==> src/rtl/unipolar_rz_decoder.sv <==
// Unipolar RZ line decoder.
// Samples an asynchronous RZ line and measures each high pulse. A pulse of
// THRESHOLD_TIME or longer decodes as 1, and a shorter one decodes as 0.
// Bits are packed LSB-first into DATA_WIDTH-bit words. A long low ends a frame.
// Glitches, over-long highs and truncated words are flagged on error.
module unipolar_rz_decoder #(
    parameter int  DATA_WIDTH     = 24,
    parameter real CLOCK_RATE     = 50e6,
    parameter real MIN_HIGH_TIME  = 0.1e-6,
    parameter real THRESHOLD_TIME = 0.6e-6,
    parameter real MAX_HIGH_TIME  = 1.5e-6,
    parameter real RESET_TIME     = 50e-6
) (
    input  logic                  clock,
    input  logic                  reset_n,
    input  logic                  line,
    output logic [DATA_WIDTH-1:0] data,
    output logic                  valid,
    output logic                  frame_end,
    output logic                  error,
    output logic                  synced
);

    // Cycle counts derived from the timing parameters, rounded like the encoder.
    localparam int MIN_CYC = int'(CLOCK_RATE * MIN_HIGH_TIME);
    localparam int THR_CYC = int'(CLOCK_RATE * THRESHOLD_TIME);
    localparam int MAX_CYC = int'(CLOCK_RATE * MAX_HIGH_TIME);
    localparam int RST_CYC = int'(CLOCK_RATE * RESET_TIME);
    localparam int RST_M1  = RST_CYC - 1;
    localparam int LAST_BIT = DATA_WIDTH - 1;

    localparam int CW = $clog2(RST_CYC + 2);
    localparam int BW = $clog2(DATA_WIDTH + 1);

    localparam logic [CW-1:0] MIN_W    = MIN_CYC[CW-1:0];
    localparam logic [CW-1:0] THR_W    = THR_CYC[CW-1:0];
    localparam logic [CW-1:0] MAX_W    = MAX_CYC[CW-1:0];
    localparam logic [CW-1:0] RST_W    = RST_CYC[CW-1:0];
    localparam logic [CW-1:0] RST_M1_W = RST_M1[CW-1:0];
    localparam logic [BW-1:0] LAST_W   = LAST_BIT[BW-1:0];

    typedef enum logic [1:0] {
        WAIT_RESET,
        IDLE,
        HIGH,
        LOW
    } state_t;

    state_t                state, state_nx;
    logic                  line_meta, line_s, line_d;
    logic [CW-1:0]         counter;
    logic [BW-1:0]         bit_count, bit_count_nx;
    logic [DATA_WIDTH-1:0] shift_reg, shift_nx;
    logic [DATA_WIDTH-1:0] data_nx;
    logic                  word_seen, word_seen_nx;
    logic                  valid_nx, error_nx, frame_end_nx;

    logic rise, fall;
    logic low_done, high_timeout, width_ok, bit_val;

    // Two-flop synchronizer for the asynchronous line, plus a one-cycle delayed copy for edge detection.
    always_ff @(posedge clock or negedge reset_n) begin
        if (!reset_n) begin
            line_meta <= 1'b0;
            line_s    <= 1'b0;
            line_d    <= 1'b0;
        end else begin
            // NOTE: registers use <= so every flop samples pre-edge values; blocking here would collapse the synchronizer chain into one flop.
            line_meta <= line;
            line_s    <= line_meta;
            line_d    <= line_s;
        end
    end

    assign rise = line_s & ~line_d;
    assign fall = ~line_s & line_d;

    // Run-length counter. It holds how many cycles line_s kept its level before the current cycle.
    // At a falling edge, that value is the width of the high pulse that just ended.
    always_ff @(posedge clock or negedge reset_n) begin
        if (!reset_n) begin
            counter <= '0;
        end else if (rise || fall) begin
            counter <= CW'(1);
        end else if (counter != RST_W) begin
            counter <= counter + CW'(1);
        end
    end

    // low_done fires once, in the cycle that completes RST_CYC low cycles. The counter then saturates.
    assign low_done     = ~line_s & ~fall & (counter == RST_M1_W);
    // high_timeout fires when the current high cycle is already beyond MAX_CYC.
    assign high_timeout = line_s & ~rise & (counter >= MAX_W);
    assign width_ok     = (counter >= MIN_W) && (counter <= MAX_W);
    assign bit_val      = (counter >= THR_W);

    // FSM next-state logic. It also computes the word assembly and the one-cycle output pulses.
    always_comb begin
        // NOTE: every signal gets a default before the case, so no path leaves one unassigned and no latch is inferred.
        state_nx     = state;
        bit_count_nx = bit_count;
        shift_nx     = shift_reg;
        data_nx      = data;
        word_seen_nx = word_seen;
        valid_nx     = 1'b0;
        error_nx     = 1'b0;
        frame_end_nx = 1'b0;

        case (state)
            WAIT_RESET: begin
                if (low_done) begin
                    state_nx     = IDLE;
                    bit_count_nx = '0;
                end
            end

            IDLE: begin
                if (rise) begin
                    state_nx = HIGH;
                end
            end

            HIGH: begin
                if (fall) begin
                    if (!width_ok) begin
                        error_nx     = 1'b1;
                        bit_count_nx = '0;
                        state_nx     = WAIT_RESET;
                    end else begin
                        shift_nx = {bit_val, shift_reg[DATA_WIDTH-1:1]};
                        state_nx = LOW;
                        if (bit_count == LAST_W) begin
                            data_nx      = shift_nx;
                            valid_nx     = 1'b1;
                            bit_count_nx = '0;
                            word_seen_nx = 1'b1;
                        end else begin
                            bit_count_nx = bit_count + BW'(1);
                        end
                    end
                end else if (high_timeout) begin
                    // Report the error immediately; do not wait for the line to fall.
                    error_nx     = 1'b1;
                    bit_count_nx = '0;
                    state_nx     = WAIT_RESET;
                end
            end

            LOW: begin
                if (rise) begin
                    state_nx = HIGH;
                end else if (low_done) begin
                    if (bit_count == '0) begin
                        if (word_seen) begin
                            frame_end_nx = 1'b1;
                            word_seen_nx = 1'b0;
                        end
                    end else begin
                        // Partial word: the long low has already resynchronized us.
                        error_nx     = 1'b1;
                        bit_count_nx = '0;
                    end
                    state_nx = IDLE;
                end
            end

            default: state_nx = WAIT_RESET;
        endcase
    end

    // State, word assembly and registered output pulses.
    always_ff @(posedge clock or negedge reset_n) begin
        if (!reset_n) begin
            state     <= WAIT_RESET;
            bit_count <= '0;
            // NOTE: shift_reg is reset even though each word overwrites it fully, so no X value can ever reach data.
            shift_reg <= '0;
            data      <= '0;
            word_seen <= 1'b0;
            valid     <= 1'b0;
            error     <= 1'b0;
            frame_end <= 1'b0;
        end else begin
            state     <= state_nx;
            bit_count <= bit_count_nx;
            shift_reg <= shift_nx;
            data      <= data_nx;
            word_seen <= word_seen_nx;
            valid     <= valid_nx;
            error     <= error_nx;
            frame_end <= frame_end_nx;
        end
    end

    assign synced = (state != WAIT_RESET);

endmodule

==> config.mk <==
export PLATFORM = ihp-sg13g2
export DESIGN_NAME = unipolar_rz_decoder
export DESIGN_NICKNAME = d
export VERILOG_FILES = /design/src/rtl/unipolar_rz_decoder.sv
export SDC_FILE = /design/constraint.sdc
export NUM_CORES = 1
export LEC_CHECK = 0
export ABC_AREA = 1
export BUFFER_PORTS_ARGS = -buffer_cell sg13g2_buf_2
export CELL_PAD_IN_SITES_DETAIL_PLACEMENT = 1
export CELL_PAD_IN_SITES_GLOBAL_PLACEMENT = 2
export CORE_MARGIN = 20
export CORE_UTILIZATION = 42
export CTS_CLUSTER_SIZE = 4
export DETAILED_ROUTE_END_ITERATION = 12
export GPL_TIMING_DRIVEN = 1
export PLACE_DENSITY_LB_ADDON = 0.1
export SYNTH_ARGS = -nofsm -noshare
export SYNTH_HDL_FRONTEND = slang
export SYNTH_SLANG_ARGS = --single-unit
==> constraint.sdc <==
create_clock -name clock -period 2.3 [get_ports clock]
set_input_delay 0.345 -clock clock [delete_from_list [all_inputs] [get_ports clock]]
set_output_delay 0.345 -clock clock [all_outputs]
set_load 0.02 [all_outputs]
==> results.json, run 1 <==
{
  "drt_via_density": 5.84,
  "layout.cells.most_common": "sg13g2_nand2_1",
  "area.growth.synth_to_final_pct": 13.4,
  "arrival_ns": 1.79,
  "run_status": "complete, but fails checks",
  "power_density_mw_per_mm2": 406,
  "initial_core_util_pct": 43.7,
  "drv_slew": 0,
  "ff2ff_setup_slack_ns": 0.70,
  "vias_in_the_first_global_route": 2636,
  "yosysTopAreaCellShare_pct": 61.9,
  "timing.critical_path.to_type": "register",
  "syn-cell-area_mm2": 0.00578,
  "floorplan.io_pins": 31,
  "aggregate_negative_setup_slack_ns": 0,
  "clockBufferDepth": 2,
  "fp.dieArea_mm2": 0.0247,
  "synth_top_cells_by_area": "sg13g2_dfrbpq_1 62%, sg13g2_nand2_1 10%, sg13g2_o21ai_1 8.3%",
  "synth-seq-area-share_pct": 61.9,
  "metal2Wirelength_um": 5520,
  "most_frequent_cells_in_the_layout": "82 x sg13g2_nand2_1, 73 x sg13g2_dfrbpq_1, 57 x sg13g2_inv_1",
  "cts.repair_timing.setup_buffer_count": 0,
  "total_area_of_multi_input_combinational_cells_mm2": 0.00179,
  "report.final.hold_viol_count": 0,
  "cts-htree-levels": 4,
  "failed_checks": "max-fanout violations",
  "rr_endpoint": "shift_reg[16]",
  "setup_violations": 0,
  "crit_fanout": 8,
  "drive_gt1_share_pct": 13.7,
  "detailedRoute.firstIterationViolations": 121,
  "maxSlewHeadroom_pct": 88.1,
  "grt_util_all_layers_pct": 5.71,
  "grt_first_pass_wirelength_um": 15900,
  "worst_skew_pair.late_latency_ns": 0.33,
  "ys_ff_latch": 73,
  "largest_register_ffs": 24,
  "cts.reportedPaths.clkPinSlew_ns": 0.03,
  "wl_metal3_um": 4000,
  "min-delay-start": "line",
  "antenna_found_initial": 0,
  "worstRegToRegCells": 11,
  "antenna_fix_cells": 0,
  "detail-route-antenna-nets": 0,
  "avgSynthCellArea_um2": 16.7,
  "place_hpwl_um": 7160,
  "period_share_pct": 69.6,
  "postSynthNetCount": 349,
  "startpoint_type": "register",
  "synthCells": 346,
  "routability_congestion": 0.478,
  "grt_start_max_net_pins": 17,
  "hold_path.class": "primary input to register",
  "postSynth.topFlopCell": "sg13g2_dfrbpq_1",
  "worst_setup_path_startpoint": "counter[2]",
  "cts_hold_repair.buffers": 0,
  "fmaxAchievable_mhz": 624,
  "wl_metal4_um": 28,
  "number_of_unique_standard_cell_types_used_by_synthesis": 27,
  "clock-root-buffer": "sg13g2_buf_4",
  "yosysTopAreaCell": "sg13g2_dfrbpq_1",
  "number_of_max_fanout_violations_in_the_final_report": 1,
  "worst-setup-path-type": "register to register",
  "reg2reg_from": "counter[2]",
  "skew_ns": 0.00350,
  "totalWireLength_um": 9550,
  "cts-resized-gates": 0,
  "dieHeight_um": 157,
  "wire_per_inst_um": 23.0,
  "worstPathRequired_ns": 2.49,
  "number_of_buffers_inserted_during_clock_tree_synthesis": 17,
  "rows": 30,
  "num-nets-final": 414,
  "hold-path-cell-count": 1,
  "worst_slew_pin_tran_ns": 0.298,
  "portBuffers": 30,
  "core_area_mm2": 0.0132,
  "cts_num_sinks": 73,
  "die-width_um": 157,
  "first_pass_iters": 4,
  "drt_drc_violations_left": 0,
  "overflow": 0,
  "drv.max_cap_violation_count": 0,
  "worst_ir_drop_vdd_v": 0.00483,
  "tritoncts": "done",
  "fin_crit_ns": 1.60,
  "seqCellArea_mm2": 0.00358,
  "yosysWarnings": 1,
  "n_fill_cell": 916,
  "report.power.total_mw": 2.66,
  "static-leakage-power_nw": 407,
  "via_count": 2430,
  "rsz0062_at_grt": "false",
  "whs_endpoint": "line_meta",
  "tapcell.inserted": 0
}
## how the worst max path moves through the flow
| stage | endpoint | slack (ns) | cells after the start |
|---|---|---|---|
| after detailed placement | data[16] | 0.73 | 10 |
| after floorplan | data[10] | 1.13 | 12 |
| after global routing | data[14] | 0.47 | 11 |
| after global placement | shift_reg[1] | 0.80 | 11 |
| final | shift_reg[16] | 0.70 | 11 |
| after CTS | shift_reg[16] | 0.67 | 11 |
## cell families (layout without fill, tap and decap cells)
| family | count (synthesis) | count (layout) | synth area share [%] |
|---|---|---|---|
| AND/OR/NAND/NOR | 146 | 146 | 20.6 |
| flip-flops | 73 | 73 | 61.9 |
| AO/OA/AOI/OAI | 64 | 64 | 10.1 |
| buffers and inverters | 62 | 132 | 7.07 |
| XOR/XNOR | 1 | 1 | 0.251 |
## routing by layer
metal | part of all wire [%] | up-vias | track usage [%]
Metal3 | 42 | 6 | 8.55
Metal4 | 0.29 | 0 | 0
Metal2 | 58 | 1115 | 15.1
Metal5 | 0 | - | 0
Metal1 | - | 1309 | -
## Yosys cell counts (2+ instances only)
library cell     instances
sg13g2_buf_2             3
sg13g2_nor4_1            3
sg13g2_nand4_1           4
sg13g2_nand3_1          10
sg13g2_nand2_1          82
sg13g2_nor2_2            5
sg13g2_nand2_2           2
sg13g2_nor3_1           12
sg13g2_buf_8             2
sg13g2_a21oi_1           9
sg13g2_buf_1             5
sg13g2_nand3b_1          2
sg13g2_nor2_1           19
sg13g2_inv_1            50
sg13g2_nand2b_1          2
sg13g2_o21ai_1          53
sg13g2_dfrbpq_1         73
## final cells by class
type / instances / area share, %
multi-input cells: 211 / 27.3
inverters: 51 / 4.32
repair buffers: 57 / 7.15
clock inverters: 7 / 0.582
flip-flops and latches: 73 / 54.6
clock buffers: 17 / 5.99
## critical path, stage by stage (launching register included)
cell and delay (ns):
sg13g2_dfrbpq_1 0.22, sg13g2_inv_4 0.05, sg13g2_nand3_1 0.11, sg13g2_nor3_1 0.13, sg13g2_nand2_1 0.07, sg13g2_nand3_1 0.06
sg13g2_nand2_1 0.09, sg13g2_nor2_2 0.18, sg13g2_buf_1 0.18, sg13g2_buf_1 0.19, sg13g2_nand2_1 0.10, sg13g2_o21ai_1 0.06
## through the flow
stage               utilization, %  hold WS, ns  cells  area, um2  setup WS [ns]
floorplan                        -        0.184    346       5780           1.13
global placement              46.3        0.185    392       6120          0.804
detailed placement            46.3        0.185    392       6120          0.734
CTS                           49.5       0.0922    416       6550          0.669
global route                  49.5       0.0724    416       6550          0.474
finish                        49.5        0.103    416       6550          0.698
## where the power goes
part	switching, mW	internal (mW)
clock network	0.339	0.532
registers	0.0103	1.73
logic	0.0376	0.0127
total	0.387	2.27
Power figures use the tool's default switching activity.
==> run 2, diff against run 1 <==
CORE_UTILIZATION = 39   (was 42)
clock period = 1.7 ns   (was 2.3 ns; I/O delays follow)
==> run 2 against run 1 <==
Sequential power up 35%. Largest cell class unchanged. The run still ends with max-fanout violations unresolved. Via count down 1.2%. Power up 36%. Count of clock-buffer cells in the layout unchanged. Critical path type unchanged.
==> results.json, run 2 (synthesis gave the netlist of run 1 again) <==
{
  "crit_slowest_cell": "sg13g2_dfrbpq_1",
  "report.final.hold_viol_count": 0,
  "placedCellCount": 399,
  "fmaxAchievable_mhz": 675,
  "maxSlewHeadroom_pct": 89.5,
  "fin_hold_ws_ns": 0.141,
  "cts-resized-gates": 0,
  "setup_violations": 0,
  "dieHeight_um": 162,
  "cts.repair_timing.setup_buffer_count": 0,
  "clockBufferDepth": 2,
  "cts-htree-levels": 4,
  "crit_fanout": 8,
  "tapcell.inserted": 0,
  "overflow": 0,
  "cell_chain_critical_path": "inv_4, nand3_1, nor3_1, nand2_1, nand3_1, nand2_1, nor2_2, buf_1, buf_1, nand2_1, o21ai_1",
  "fp.dieArea_mm2": 0.0261,
  "cts_num_sinks": 73,
  "via_count": 2402,
  "drt_via_density": 5.67,
  "hold_path.class": "primary input to async pin",
  "number_of_max_fanout_violations_in_the_final_report": 1,
  "worst-setup-path-type": "register to register",
  "placement.cell_area_mm2": 0.00617,
  "vias_in_the_first_global_route": 2640,
  "ff2ff_setup_slack_ns": 0.22,
  "rsz0062_at_grt": "false",
  "run_status": "complete, but fails checks",
  "final_design_area_no_fill_mm2": 0.00662,
  "final_util_pct": 46.5,
  "timing.critical_path.to_type": "register",
  "portBuffers": 30,
  "aggregate_negative_setup_slack_ns": 0,
  "core_area_mm2": 0.0142,
  "arrival_ns": 1.68,
  "routability_congestion": 0.479,
  "number_of_buffers_inserted_during_clock_tree_synthesis": 17,
  "failed_checks": "max-fanout violations",
  "wire_per_inst_um": 22.6,
  "critPathMaxStageDelay_ns": 0.22,
  "area.growth.synth_to_final_pct": 14.6,
  "drv_slew": 0,
  "detail-route-antenna-nets": 0,
  "startpoint_type": "register",
  "worst_ir_drop_vdd_v": 0.0346,
  "worstRegToRegCells": 11,
  "reg2reg_from": "counter[2]",
  "cts.reportedPaths.clkPinSlew_ns": 0.04,
  "rows": 31,
  "antenna_found_initial": 0,
  "clock-root-buffer": "sg13g2_buf_4",
  "skew_ns": 0.00759,
  "grt_first_pass_wirelength_um": 16100,
  "fin_cells": 424,
  "fin_crit_ns": 1.48,
  "floorplan.io_pins": 31,
  "antenna_fix_cells": 0,
  "drv.max_cap_violation_count": 0,
  "worst_skew_pair.late_latency_ns": 0.33,
  "initial_core_util_pct": 40.6,
  "static-leakage-power_nw": 468,
  "most_frequent_cell_on_the_critical_path": "sg13g2_nand2_1",
  "grt_start_max_net_pins": 17,
  "layout.cells.most_common": "sg13g2_nand2_1",
  "n_fill_cell": 978,
  "grt_util_all_layers_pct": 5.44,
  "power_density_mw_per_mm2": 545,
  "period_share_pct": 87.2,
  "rr_endpoint": "shift_reg[9]",
  "drive_gt1_share_pct": 13.7,
  "num-nets-final": 422,
  "largest_register_ffs": 24,
  "detailedRoute.firstIterationViolations": 98,
  "first_pass_iters": 4,
  "die-width_um": 162,
  "tritoncts": "done",
  "worst_slew_pin_tran_ns": 0.263,
  "drt_drc_violations_left": 0,
  "crit_path_end": "shift_reg[9]",
  "totalWireLength_um": 9600,
  "worst_setup_path_startpoint": "counter[2]",
  "worstPathRequired_ns": 1.90,
  "most_frequent_cells_in_the_layout": "82 x sg13g2_nand2_1, 73 x sg13g2_dfrbpq_1, 57 x sg13g2_inv_1",
  "place_hpwl_um": 7330
}
## run 2: cell types whose count changed in the layout (fill, tap and decap cells not counted)
cell                  before  now
sg13g2_buf_2              30   31
sg13g2_dlygate4sd3_1       0    1
sg13g2_buf_1              27   33
## run 2: per-layer routing
layer / up-vias / track usage (%) / wire [um]
Metal1: 1327 / - / -
Metal2: 1066 / 13.3 / 5160
Metal3: 7 / 8.94 / 4410
Metal4: 2 / 0 / 22
Metal5: - / 0 / 7
## run 2: where the power goes
| part | total, mW | internal (mW) | switching (mW) |
|---|---|---|---|
| clock network | 1.18 | 0.721 | 0.463 |
| logic | 0.0701 | 0.0196 | 0.0505 |
| registers | 2.35 | 2.34 | 0.0138 |
| total | 3.60 | 3.08 | 0.527 |
## run 2: worst min path at each step
stage,cells past startpoint,end
detailed placement,0,line_s
floorplan,0,line_s
CTS,1,line_meta
finish,1,shift_reg[15]
global placement,0,line_s
global route,1,shift_reg[15]
## run 2: through the flow
step / total power [mW] / worst slack (ns)
2_1_floorplan: 2.40 / 0.528
3_3_place_gp: 2.45 / 0.237
3_5_place_dp: 2.45 / 0.222
4_1_cts: 3.64 / 0.206
5_1_grt: 3.72 / 0.00525
6_report: 3.60 / 0.218
## run 2: layout make-up
| type | count | area, um2 | share of cell area (%) |
|---|---|---|---|
| clock inverter | 7 | 38.1 | 0.576 |
| clock buffer | 17 | 392 | 5.92 |
| inverter | 51 | 283 | 4.28 |
| timing repair buffer | 65 | 537 | 8.12 |
| sequential | 73 | 3580 | 54.0 |
| multi-input combinational | 211 | 1790 | 27.1 |
## run 2: worst max-delay path: cells and delay by family, from the launching register on
| kind | cells | cell delay (ns) |
|---|---|---|
| simple gates | 7 | 0.63 |
| buf+inv | 3 | 0.44 |
| compound gates | 1 | 0.05 |
| flops | 1 | 0.22 |
## run 2: timing repair
action / CTS / global route
hold buffers: 0 / 1
endpoints found under the hold margin: 0 / 1
endpoints found under the setup margin: 0 / 0
==> run 3, diff against run 2 <==
ABC_AREA = default   (was 1)
CORE_UTILIZATION = 43   (was 39)
==> run 3 against run 2 <==
The flow still finishes with violations (max-fanout violations). Worst hold slack improved by 0.021 ns. Largest cell class unchanged. Critical endpoint is now data[18]. Sequential power hardly changed. Register-to-register slack worse by 0.08 ns. Global-route usage shrank 0.15 points.
==> results.json, run 3 <==
{
  "number_of_max_fanout_violations_in_the_final_report": 1,
  "drv.max_cap_violation_count": 0,
  "timing.critical_path.to_type": "register",
  "syn-cell-area_mm2": 0.00578,
  "worst_skew_pair.late_latency_ns": 0.33,
  "synth_top_cells_by_area": "sg13g2_dfrbpq_1 62%, sg13g2_mux2_1 14%, sg13g2_nor2_1 2.1%",
  "most_instantiated_cells_after_synthesis": "73 x sg13g2_dfrbpq_1, 45 x sg13g2_mux2_1, 17 x sg13g2_nor2_1",
  "detailedRoute.firstIterationViolations": 83,
  "static-leakage-power_nw": 392,
  "grt_start_max_net_pins": 17,
  "num-nets-final": 323,
  "tritoncts": "done",
  "arrival_ns": 1.77,
  "report.final.hold_viol_count": 0,
  "fin_crit_ns": 1.56,
  "cts.reportedPaths.clkPinSlew_ns": 0.03,
  "wl_metal4_um": 44,
  "core_area_mm2": 0.0127,
  "area.growth.synth_to_final_pct": 14.1,
  "failed_checks": "max-fanout violations",
  "detail-route-antenna-nets": 0,
  "clockBufferDepth": 2,
  "clock-root-buffer": "sg13g2_buf_4",
  "worst_slew_pin_tran_ns": 0.280,
  "grt_first_pass_wirelength_um": 14500,
  "worstRegToRegCells": 7,
  "die-width_um": 156,
  "drt_drc_violations_left": 0,
  "first_pass_iters": 4,
  "yosysWarnings": 1,
  "yosysTopAreaCellShare_pct": 61.9,
  "worst_ir_drop_vdd_v": 0.00558,
  "setup_violations": 0,
  "synthCells": 252,
  "drv_slew": 0,
  "cts-htree-levels": 4,
  "most_frequent_cells_in_the_layout": "73 x sg13g2_dfrbpq_1, 45 x sg13g2_mux2_1, 37 x sg13g2_buf_2",
  "routability_congestion": 0.480,
  "wire_per_inst_um": 26.7,
  "cts_num_sinks": 73,
  "number_of_buffers_inserted_during_clock_tree_synthesis": 17,
  "startpoint_type": "register",
  "period_share_pct": 91.6,
  "number_of_unique_standard_cell_types_used_by_synthesis": 30,
  "layout.cells.most_common": "sg13g2_dfrbpq_1",
  "totalWireLength_um": 8690,
  "hold_path.class": "primary input to async pin",
  "ys_ff_latch": 73,
  "avgSynthCellArea_um2": 22.9,
  "wl_metal3_um": 4040,
  "run_status": "complete, but fails checks",
  "postSynth.topFlopCell": "sg13g2_dfrbpq_1",
  "cts.repair_timing.setup_buffer_count": 0,
  "postSynthNetCount": 255,
  "dieHeight_um": 156,
  "drive_gt1_share_pct": 17.8,
  "via_count": 2053,
  "drt_via_density": 6.32,
  "power_density_mw_per_mm2": 550,
  "rsz0062_at_grt": "false",
  "aggregate_negative_setup_slack_ns": 0,
  "largest_register_ffs": 24,
  "overflow": 0,
  "worstPathRequired_ns": 1.91,
  "floorplan.io_pins": 31,
  "grt_util_all_layers_pct": 5.29,
  "maxSlewHeadroom_pct": 88.8,
  "antenna_found_initial": 0,
  "cell_with_the_most_instances_after_synthesis": "sg13g2_dfrbpq_1",
  "yosysTopAreaCell": "sg13g2_dfrbpq_1",
  "skew_ns": 0.00363,
  "fmaxAchievable_mhz": 642,
  "fp.dieArea_mm2": 0.0243,
  "fin_cells": 325,
  "crit_fanout": 6,
  "rows": 29,
  "placedCellCount": 300,
  "initial_core_util_pct": 45.6,
  "metal2Wirelength_um": 4610,
  "place_hpwl_um": 6490,
  "synth-seq-area-share_pct": 61.9,
  "antenna_fix_cells": 0,
  "top_layer": "Metal4",
  "portBuffers": 30,
  "worst-setup-path-type": "register to register",
  "vias_in_the_first_global_route": 2286,
  "tapcell.inserted": 0
}
## run 3: cell types whose count changed in the layout (fill, tap and decap cells not counted), moves of 8 or more
cell | previous run | this run
sg13g2_nand2_1 | 82 | 14
sg13g2_mux2_1 | 0 | 45
sg13g2_o21ai_1 | 53 | 10
sg13g2_inv_1 | 57 | 15
sg13g2_buf_1 | 33 | 20
sg13g2_nor3_1 | 12 | 4
## run 3: final cells by class
type                            instances  area, um2
Clock inverter                          7       38.1
Sequential cell                        73       3580
Multi-Input combinational cell        161       2020
Inverter                                8       43.5
Clock buffer                           17        392
Timing Repair Buffer                   59        521
Fill cell                             791       6090
## run 3: power by group
part           internal (mW)  switching (mW)  total [mW]
registers               2.34          0.0185        2.36
clock network          0.720           0.453        1.17
logic                 0.0313          0.0613      0.0926
total                   3.09           0.533        3.63
## run 3: cells by family (layout without fill, tap and decap cells)
| kind of cell | after synthesis | in the layout | share of synthesized area, % |
|---|---|---|---|
| and+or+nand+nor | 78 | 78 | 12.8 |
| DFF | 73 | 73 | 61.9 |
| muxes | 45 | 45 | 14.1 |
| AOI/OAI and AO/OA | 26 | 26 | 4.96 |
| buffers and inverters | 18 | 91 | 3.14 |
| xor gates and xnor gates | 12 | 12 | 3.02 |
## run 3: final timing paths
| path | startpoint | to | slack, ns |
|---|---|---|---|
| min | reset_n | data[16] | 0.16 |
| min in group clock | line_meta | line_s | 0.19 |
| max in group asynchronous | reset_n | state[0] | 1.05 |
| max | counter[5] | data[18] | 0.14 |
| max reg2reg | counter[5] | data[18] | 0.14 |
| min reg2reg | line_meta | line_s | 0.19 |
## run 3: critical path, cell delays in order (launching register included)
cell and delay [ns]:
sg13g2_dfrbpq_1 0.22, sg13g2_or4_1 0.28, sg13g2_nor4_2 0.15, sg13g2_nand3_1 0.21
sg13g2_nand4_1 0.10, sg13g2_buf_1 0.11, sg13g2_buf_1 0.18, sg13g2_mux2_1 0.20
## run 3: routing by layer
metal	track usage, %	vias to the layer above
Metal3	8.78	6
Metal5	0	-
Metal1	-	1087
Metal4	0	0
Metal2	12.8	960
## run 3: per-stage QoR
step                      area, um2  hold slack, ns  utilization, %  setup WS [ns]  power, mW
after global placement         6140           0.184            48.4          0.183       2.48
final                          6590           0.162            52.0          0.143       3.63
after floorplan                5780           0.184               -          0.383       2.43
after detailed placement       6140           0.185            48.4          0.115       2.48
after global routing           6590           0.146            52.0         0.0125       3.74
after CTS                      6590           0.150            52.0          0.111       3.66
## run 3: repair_timing
action | in CTS | in global routing
hold endpoints to repair | 1 | 0
gates resized for setup | 0 | 0
hold buffers | 1 | 0
